<file path="config.mk">
export PLATFORM = asap7
export DESIGN_NAME = legv8_execute_unit_flat
export DESIGN_NICKNAME = d
export VERILOG_FILES = /design/src/rtl/legv8_pkg.sv /design/src/rtl/legv8_execute_unit_if.sv /design/src/rtl/legv8_alu_decode.sv /design/src/rtl/legv8_execute_unit.sv /design/src/flat_wrapper.sv
export SDC_FILE = /design/constraint.sdc
export NUM_CORES = 1
export LEC_CHECK = 0
export ABC_AREA = 1
export BUFFER_PORTS_ARGS = -buffer_cell BUFx2_ASAP7_75t_R
export CORE_MARGIN = 2.5
export CORE_UTILIZATION = 60
export CORNER = BC
export DETAILED_ROUTE_END_ITERATION = 6
export PLACE_DENSITY = 0.93
export SYNTH_ARGS = -nofsm -noshare
export SYNTH_HDL_FRONTEND = slang
export SYNTH_SLANG_ARGS = --single-unit
export TNS_END_PERCENT = 1
</file>
<file path="constraint.sdc">
# times in ps, capacitances in fF
create_clock -name clock -period 870 [get_ports clock]
set_input_delay 130.5 -clock clock [delete_from_list [all_inputs] [get_ports clock]]
set_output_delay 130.5 -clock clock [all_outputs]
set_load 5 [all_outputs]
</file>
<file path="src/rtl/legv8_pkg.sv">
// Shared LEGv8 execute-stage definitions: ALU function codes, ALUOp encodings and
// the R-type/I-type opcodes recognised by the ALU control decoder.
package legv8_pkg;

    typedef enum logic [3:0] {
        ALU_AND   = 4'b0000,
        ALU_ORR   = 4'b0001,
        ALU_ADD   = 4'b0010,
        ALU_EOR   = 4'b0011,
        ALU_SUB   = 4'b0110,
        ALU_PASSB = 4'b0111,
        ALU_NOR   = 4'b1100,
        ALU_BAD   = 4'b1111
    } alu_ctrl_e;

    typedef enum logic [1:0] {
        ALUOP_LDST  = 2'b00,
        ALUOP_CBZ   = 2'b01,
        ALUOP_RTYPE = 2'b10,
        ALUOP_ITYPE = 2'b11
    } alu_op_e;

    localparam logic [10:0] OPC_ADD = 11'b10001011000;
    localparam logic [10:0] OPC_SUB = 11'b11001011000;
    localparam logic [10:0] OPC_AND = 11'b10001010000;
    localparam logic [10:0] OPC_ORR = 11'b10101010000;
    localparam logic [10:0] OPC_EOR = 11'b11001010000;

    localparam logic [9:0] OPI_ADDI = 10'b1001000100;
    localparam logic [9:0] OPI_SUBI = 10'b1101000100;
    localparam logic [9:0] OPI_ANDI = 10'b1001001000;
    localparam logic [9:0] OPI_ORRI = 10'b1011001000;

endpackage

</file>
<file path="src/rtl/legv8_execute_unit_if.sv">
// Execute-stage bus: operands and control in from decode, registered result and flags out.
interface legv8_execute_unit_if #(
    parameter int unsigned WIDTH = 64
);
    logic [1:0]       alu_op;
    logic [10:0]      opcode;
    logic             alu_src;
    logic [WIDTH-1:0] read1;
    logic [WIDTH-1:0] read2;
    logic [WIDTH-1:0] sign_ext;
    logic [3:0]       alu_ctrl;
    logic [WIDTH-1:0] alu_out;
    logic             zero;
    logic             negative;
    logic             carry;
    logic             overflow;
    logic             illegal;

    modport master (
        output alu_op, opcode, alu_src, read1, read2, sign_ext,
        input  alu_ctrl, alu_out, zero, negative, carry, overflow, illegal
    );

    modport slave (
        input  alu_op, opcode, alu_src, read1, read2, sign_ext,
        output alu_ctrl, alu_out, zero, negative, carry, overflow, illegal
    );
endinterface

</file>
<file path="src/rtl/legv8_alu_decode.sv">
// ALU control decoder: maps ALUOp and instruction[31:21] to a 4-bit ALU function code.
module legv8_alu_decode
    import legv8_pkg::*;
(
    input  logic [1:0]  alu_op,
    input  logic [10:0] opcode,
    output logic [3:0]  alu_ctrl,
    output logic        illegal
);

    always_comb begin
        alu_ctrl = ALU_BAD;
        illegal  = 1'b0;
        unique case (alu_op)
            ALUOP_LDST: alu_ctrl = ALU_ADD;
            ALUOP_CBZ:  alu_ctrl = ALU_PASSB;
            ALUOP_RTYPE: begin
                case (opcode)
                    OPC_ADD: alu_ctrl = ALU_ADD;
                    OPC_SUB: alu_ctrl = ALU_SUB;
                    OPC_AND: alu_ctrl = ALU_AND;
                    OPC_ORR: alu_ctrl = ALU_ORR;
                    OPC_EOR: alu_ctrl = ALU_EOR;
                    default: illegal  = 1'b1;
                endcase
            end
            ALUOP_ITYPE: begin
                // I-type opcodes are 10 bits; instruction[21] belongs to the immediate.
                case (opcode[10:1])
                    OPI_ADDI: alu_ctrl = ALU_ADD;
                    OPI_SUBI: alu_ctrl = ALU_SUB;
                    OPI_ANDI: alu_ctrl = ALU_AND;
                    OPI_ORRI: alu_ctrl = ALU_ORR;
                    default:  illegal  = 1'b1;
                endcase
            end
            default: illegal = 1'b1;
        endcase
    end

endmodule

</file>
<file path="src/rtl/legv8_execute_unit.sv">
// LEGv8 execute stage: operand-B mux, ALU control decode and 64-bit ALU with
// result and NZCV-style flags registered once at the output.
module legv8_execute_unit
    import legv8_pkg::*;
#(
    parameter int unsigned WIDTH = 64
) (
    input logic                  clock,
    input logic                  reset,
    legv8_execute_unit_if.slave  ex
);

    logic [3:0]       ctrl;
    logic             ctrl_illegal;
    logic [WIDTH-1:0] op_a;
    logic [WIDTH-1:0] op_b;
    logic [WIDTH-1:0] b_addend;
    logic             is_sub;
    logic [WIDTH:0]   sum;
    logic [WIDTH-1:0] result;
    logic             carry_d;
    logic             overflow_d;

    logic [WIDTH-1:0] alu_out_q;
    logic             zero_q;
    logic             negative_q;
    logic             carry_q;
    logic             overflow_q;
    logic             illegal_q;

    legv8_alu_decode u_decode (
        .alu_op   (ex.alu_op),
        .opcode   (ex.opcode),
        .alu_ctrl (ctrl),
        .illegal  (ctrl_illegal)
    );

    assign op_a = ex.read1;
    assign op_b = ex.alu_src ? ex.sign_ext : ex.read2;

    // One adder serves both ADD and SUB; SUB feeds ~B with a carry-in of 1.
    always_comb begin
        is_sub   = (ctrl == ALU_SUB);
        b_addend = is_sub ? ~op_b : op_b;
        sum      = {1'b0, op_a} + {1'b0, b_addend} + {{WIDTH{1'b0}}, is_sub};
    end

    always_comb begin
        result     = '0;
        carry_d    = 1'b0;
        overflow_d = 1'b0;
        case (ctrl)
            ALU_AND:   result = op_a & op_b;
            ALU_ORR:   result = op_a | op_b;
            ALU_EOR:   result = op_a ^ op_b;
            ALU_PASSB: result = op_b;
            ALU_NOR:   result = ~(op_a | op_b);
            ALU_ADD, ALU_SUB: begin
                result     = sum[WIDTH-1:0];
                carry_d    = sum[WIDTH];
                overflow_d = (op_a[WIDTH-1] == b_addend[WIDTH-1]) &&
                             (sum[WIDTH-1] != op_a[WIDTH-1]);
            end
            default: result = '0;
        endcase
    end

    always_ff @(posedge clock) begin
        if (reset) begin
            alu_out_q  <= '0;
            zero_q     <= 1'b1;
            negative_q <= 1'b0;
            carry_q    <= 1'b0;
            overflow_q <= 1'b0;
            illegal_q  <= 1'b0;
        end else begin
            alu_out_q  <= result;
            zero_q     <= (result == '0);
            negative_q <= result[WIDTH-1];
            carry_q    <= carry_d;
            overflow_q <= overflow_d;
            illegal_q  <= ctrl_illegal;
        end
    end

    assign ex.alu_ctrl = ctrl;
    assign ex.alu_out  = alu_out_q;
    assign ex.zero     = zero_q;
    assign ex.negative = negative_q;
    assign ex.carry    = carry_q;
    assign ex.overflow = overflow_q;
    assign ex.illegal  = illegal_q;

endmodule

</file>
<file path="src/flat_wrapper.sv">
// flat-port wrapper written by rule: the top's interface ports become plain ports
module legv8_execute_unit_flat import legv8_pkg::*;
#(
    parameter int unsigned WIDTH = 64
)
  (clock, reset, ex_alu_op, ex_opcode, ex_alu_src, ex_read1, ex_read2, ex_sign_ext, ex_alu_ctrl, ex_alu_out, ex_zero, ex_negative, ex_carry, ex_overflow, ex_illegal);
  legv8_execute_unit_if #(.WIDTH(WIDTH)) ex_i ();
  input logic clock;
  input logic reset;
  input wire logic [$bits(ex_i.alu_op)-1:0] ex_alu_op;
  input wire logic [$bits(ex_i.opcode)-1:0] ex_opcode;
  input wire logic [$bits(ex_i.alu_src)-1:0] ex_alu_src;
  input wire logic [$bits(ex_i.read1)-1:0] ex_read1;
  input wire logic [$bits(ex_i.read2)-1:0] ex_read2;
  input wire logic [$bits(ex_i.sign_ext)-1:0] ex_sign_ext;
  output wire logic [$bits(ex_i.alu_ctrl)-1:0] ex_alu_ctrl;
  output wire logic [$bits(ex_i.alu_out)-1:0] ex_alu_out;
  output wire logic [$bits(ex_i.zero)-1:0] ex_zero;
  output wire logic [$bits(ex_i.negative)-1:0] ex_negative;
  output wire logic [$bits(ex_i.carry)-1:0] ex_carry;
  output wire logic [$bits(ex_i.overflow)-1:0] ex_overflow;
  output wire logic [$bits(ex_i.illegal)-1:0] ex_illegal;
  assign ex_i.alu_op = ex_alu_op;
  assign ex_i.opcode = ex_opcode;
  assign ex_i.alu_src = ex_alu_src;
  assign ex_i.read1 = ex_read1;
  assign ex_i.read2 = ex_read2;
  assign ex_i.sign_ext = ex_sign_ext;
  assign ex_alu_ctrl = ex_i.alu_ctrl;
  assign ex_alu_out = ex_i.alu_out;
  assign ex_zero = ex_i.zero;
  assign ex_negative = ex_i.negative;
  assign ex_carry = ex_i.carry;
  assign ex_overflow = ex_i.overflow;
  assign ex_illegal = ex_i.illegal;
  legv8_execute_unit #(.WIDTH(WIDTH)) u_core (.clock(clock), .reset(reset), .ex(ex_i));
endmodule
</file>
==> impl_metrics.ini, run 1 <==
[power_and_ir_drop]
vdd_drop_max_mv = 1.18
sequentialPowerShare_pct = 14.9
p_sw_uw = 539
switching_share_pct = 55.8
design_power_total_uw = 967
powerDensity_mw_per_mm2 = 3510
power_frac_clock_pct = 9.4
cell_internal_pwr_uw = 428
combinational_cell_fraction_of_total_power_pct = 75.7
leakage_nw = 159

[cells_and_area]
seqCellArea_um2 = 19.8
fill_cells = 1982
finish.instance_area_um2 = 275
postLayoutCoreUtil_pct = 66.1
area_delta_synth_final_pct = 8.01
most_common_library_cell_in_the_layout_ignoring_fill_and_taps = NAND2x1
instances_no_fill = 2958
n_antenna_cell = 0
layout_common_cells = 463 x NAND2x1, 458 x INVx1, 375 x NOR2x1
layout-drive-gt1-share_pct = 19.8
multi_input_comb_area_um2 = 206
finalNetCount = 3012

[floorplan]
die_footprint_um2 = 656
die_width_um = 25.6
floorplan.io_pins = 281
fp.dieH_um = 25.6
num_rows = 75
coreArea_um2 = 417
floorplan.initialDensity_pct = 61.2

[routing]
m2Wirelength_um = 2180
totalWireLength_um = 7500
drt-pass1-iter-count = 4
antenna_left = 0
detailroute.wirelength.m4_um = 1330
detailroute.wirelength.m3_um = 3510
avgViaCountPerCell = 7.90
initialDrtViolationCount = 510
remaining_design_rule_violation_count = 0
wire_per_inst_um = 2.54
vias = 23377

[clock_network]
cts_tree = built
cts.repair_timing.setup_buffer_count = 0
cts_num_sinks = 68
cts_repair_resize_count = 0
hold_bufs_inserted_after_cts = 0
cts.root.buffer_cell = BUFx4
clk_pin_slew_worst_paths_ps = 18
htree_levels = 3
cts_buffers = 9
cts_buffer_depth = 2

[outcome]
status = complete, no violations

[sta]
rsz0062_at_grt = no
worst_slack_ps = 184
tns_ps = 0
finalSetupViolations = 0
report.final.slew_viol_count = 0
timing.max_slew.rel_slack_pct = 22.2
timing.fmax_mhz = 1460
finalCriticalPeriod_ps = 686
worst_slew_pin_slew_ps = 249
finalCritPeriodShare_pct = 78.9
timing.final.hold_violations = 0
hold_slack_ps = 117

[min_path]
hold_critical_path_endpoint = u_core.ex.alu_out[1]$_SDFF_PP0_
worstHoldPathType = primary input to register
holdPathStages = 4
hold_path_origin = ex_read1[1]

[setup_path]
timing.critical_path.to_type = register
crit_path_max_fanout = 29
crit_arrival_ps = 724
setup.worst_path.class = primary input to register
crit_slowest_cell = NAND2x2
cp_data_required_time_ps = 908
critPathMaxStageDelay_ps = 84
path_common_cell = NAND2x1
start_kind = primary input

[global_routing]
grt_overflow = 0
grt_pass1_vias = 21342
grt_first_pass_wirelength_um = 11300
grt_start_max_net_pins = 84
groute.usage.overall_pct = 13.4

[place]
post-dp-hpwl_um = 6460
post-place-cells = 2942
dpl_cell_area_um2 = 273
placement.setup.worst_slack_ps = 151
numPortBuffers = 280
routabilityCongestion = 0.707

[synth]
synth_cell_type_count = 33
synth.cell_area_um2 = 255
postSynthAreaPerCell_um2 = 0.0982
ys_seq_elements = 68
postSynth.asyncResetShare_pct = 0
synth_fp_nets = 2805
synth_top_flop_cell = DFFHQNx1
synth_sequential_area_ratio_pct = 7.78
cells_after_synthesis = 2596
number_of_synthesis_warnings = 1

[flow_run]
drv.max_cap_violation_count = 0
-- Yosys cell counts, types with 2 or more instances --
library cell,count,share of area (%)
AO32x1,6,0.27
OA21x2,9,0.36
NAND3x1,80,5.0
AOI221x1,4,0.32
AO221x1,54,3.1
BUFx3,20,0.69
BUFx2,74,2.1
OAI21x1,291,13
AND3x1,3,0.10
NOR3x1,20,1.3
XNOR2x2,2,0.13
AO21x1,107,3.7
OA211x2,60,2.7
XOR2x2,42,2.6
AOI21x1,314,14
OR4x1,2,0.080
INVx1,458,7.9
OR3x1,6,0.21
OR2x2,7,0.24
NAND2x1,463,16
NAND2x2,4,0.23
NOR2x2,5,0.29
DFFHQNx1,68,7.8
BUFx6f,5,0.29
AND2x2,104,3.6
NOR2x1,375,13
BUFx4f,7,0.32
-- power by group through the flow --
stage	sequential [mW]	combinational (mW)	clock (mW)
after global placement	0.149	0.708	0
after detailed placement	0.149	0.720	0
after floorplan	0.148	0.606	0
final	0.144	0.732	0.0909
after global routing	0.145	0.754	0.0953
after CTS	0.145	0.722	0.0911
-- critical path: cells and delay by family --
family                 cells  cell delay, ps
buffers and inverters      6              88
AO/OA/AOI/OAI              6              97
AND/OR/NAND/NOR           19             385
-- area by class of cell --
cell class	instances	area share, %
sequential	68	7.20
inverter	460	7.32
multi-input combinational	1961	74.9
tap	150	1.59
clock inverter	5	0.259
timing repair buffer	303	8.25
clock buffer	11	0.461
-- kinds of logic (layout without fill, tap and decap cells) --
family                   after synthesis  in the layout  synth area share (%)
AO/OA/AOI/OAI                        846            846                  38.2
AND/OR/NAND/NOR                     1070           1070                  39.8
buffers and inverters                567            779                  11.4
adder cells (fa/ha/maj)                1              1                0.0801
XOR/XNOR                              44             44                  2.77
flip-flops                            68             68                  7.78
-- worst max path at each step --
stage | startpoint | to | slack [ps] | cells past startpoint
2_1_floorplan | ex_opcode[0] | u_core.ex.zero$_SDFF_PP1_ | 309 | 27
3_3_place_gp | ex_opcode[10] | u_core.ex.zero$_SDFF_PP1_ | 161 | 26
3_5_place_dp | ex_opcode[3] | u_core.ex.zero$_SDFF_PP1_ | 151 | 30
4_1_cts | ex_opcode[3] | u_core.ex.zero$_SDFF_PP1_ | 206 | 31
5_1_grt | ex_opcode[3] | u_core.ex.zero$_SDFF_PP1_ | 173 | 30
6_report | ex_opcode[3] | u_core.ex.zero$_SDFF_PP1_ | 184 | 31
-- registers in the layout, summed over array words and instances (netlist names) --
name                cells
u_core.ex.alu_out      64
u_core.ex.overflow      1
u_core.ex.carry         1
u_core.ex.illegal       1
u_core.ex.zero          1
-- per-layer routing --
metal / up-vias / global-route usage (%) / part of all wire (%)
M3: 2237 / 27.0 / 47
M7: - / 0 / 0
M4: 350 / 5.52 / 18
M5: 10 / 5.02 / 6.4
M6: 0 / 0 / 0.12
M1: 8785 / - / -
M2: 11995 / 27.6 / 29
(Power assumes the default switching activity.)
==> run 2: changes to the inputs <==
==> constraint.sdc (replaced) <==
# times in ps, capacitances in fF
create_clock -name clock -period 700 [get_ports clock]
set_input_delay 105 -clock clock [delete_from_list [all_inputs] [get_ports clock]]
set_output_delay 105 -clock clock [all_outputs]
set_load 5 [all_outputs]
==> run 2 against run 1 <==
Critical path depth is 2 lower. Worst hold slack got worse by 24 ps. Clock power grew 58%. Count of clock-buffer cells in the layout increased by 2. Core utilization grew 0.18 points.
==> impl_metrics.ini, run 2 (synthesized netlist as in run 1, its figures left out) <==
[outcome]
status = complete, no violations

[routing]
drt-pass1-iter-count = 7
totalWireLength_um = 7460
avgViaCountPerCell = 7.85
remaining_design_rule_violation_count = 0
vias = 23206
initialDrtViolationCount = 526
wire_per_inst_um = 2.52
antenna_left = 0

[sta]
finalSetupViolations = 0
worst_slack_ps = 101
worst_slew_pin_slew_ps = 273
report.final.slew_viol_count = 0
hold_slack_ps = 93.3
finalCritPeriodShare_pct = 85.6
timing.max_slew.rel_slack_pct = 14.8
finalCriticalPeriod_ps = 599
timing.fmax_mhz = 1670
rsz0062_at_grt = no
tns_ps = 0
timing.final.hold_violations = 0

[floorplan]
floorplan.initialDensity_pct = 61.2
die_width_um = 25.6
coreArea_um2 = 417
num_rows = 75
die_footprint_um2 = 656
fp.dieH_um = 25.6
floorplan.io_pins = 281

[power_and_ir_drop]
powerDensity_mw_per_mm2 = 4460
leakage_nw = 160
switching_share_pct = 54.0
combinational_cell_fraction_of_total_power_pct = 73.8
p_sw_uw = 665
sequentialPowerShare_pct = 14.6
power_frac_clock_pct = 11.7
cell_internal_pwr_uw = 566
vdd_drop_max_mv = 1.79
design_power_total_mw = 1.23

[cells_and_area]
fill_cells = 1944
seqCellArea_um2 = 19.8
layout_common_cells = 463 x NAND2x1, 458 x INVx1, 375 x NOR2x1
instances_no_fill = 2958
multi_input_comb_area_um2 = 206
layout-drive-gt1-share_pct = 19.8
postLayoutCoreUtil_pct = 66.3
area_delta_synth_final_pct = 8.30
largest_reg_flops = 64
finish.instance_area_um2 = 276
most_common_library_cell_in_the_layout_ignoring_fill_and_taps = NAND2x1
finalNetCount = 3013
n_antenna_cell = 0

[setup_path]
setup.worst_path.class = primary input to register
timing.critical_path.to_type = register
cp_data_required_time_ps = 740
crit_arrival_ps = 639
critPathMaxStageDelay_ps = 48
start_kind = primary input
crit_slowest_cell = NAND3x1
path_common_cell = NAND2x1
crit_path_max_fanout = 44

[flow_run]
drv.max_cap_violation_count = 0

[clock_network]
cts_repair_resize_count = 0
cts_tree = built
cts_buffers = 9
hold_bufs_inserted_after_cts = 0
clk_pin_slew_worst_paths_ps = 18
cts.repair_timing.setup_buffer_count = 0
cts.root.buffer_cell = BUFx4
cts_buffer_depth = 2
cts_num_sinks = 68
htree_levels = 3

[place]
post-place-cells = 2943
dpl_cell_area_um2 = 274
routabilityCongestion = 0.675
post-dp-hpwl_um = 6450
numPortBuffers = 280
placement.setup.worst_slack_ps = 85.8

[global_routing]
grt_overflow = 0
grt_first_pass_wirelength_um = 11200
groute.usage.overall_pct = 13.3
grt_pass1_vias = 20978
grt_start_max_net_pins = 64

[min_path]
worstHoldPathType = primary input to register
[run 2: cell count changes in the layout (fill, tap and decap cells not counted)]
cell,delta
BUFx24,+2
BUFx3,-4
BUFx6f,+5
CKINVDCx5p33,-1
INVx3,-1
INVx5,-1
[run 2: power groups by stage]
stage	Clock (mW)	Combinational [mW]	Sequential, mW
6_report	0.144	0.908	0.179
5_1_grt	0.148	0.936	0.180
4_1_cts	0.144	0.896	0.180
3_5_place_dp	0	0.894	0.185
3_3_place_gp	0	0.879	0.185
2_1_floorplan	0	0.754	0.184
[run 2: area by class of cell]
class                      count  share of cell area, %
clock buffer                  13                  0.776
timing repair buffer         304                   8.37
inverter                     460                   7.30
clock inverter                 2                 0.0792
sequential                    68                   7.18
tap                          150                   1.58
multi-input combinational   1961                   74.7
[run 2: critical path, delay by kind of cell]
family                    cells  cell delay (ps)
xor gates and xnor gates      1               27
and+or+nand+nor              18              301
buffers and inverters         5               74
AOI/OAI and AO/OA             5               79
[run 2: final timing paths]
check,cells after the start,to,startpoint
max,29,u_core.ex.zero$_SDFF_PP1_,ex_opcode[4]
min,4,u_core.ex.alu_out[1]$_SDFF_PP0_,ex_read1[1]
[run 2: metal layers]
layer	vias up	global-route usage, %	routed length, um
M7	-	0.121	7
M6	2	0.00931	4
M5	10	4.68	445
M4	322	5.66	1360
M3	2269	26.1	3430
M2	11817	28.2	2220
M1	8786	-	-
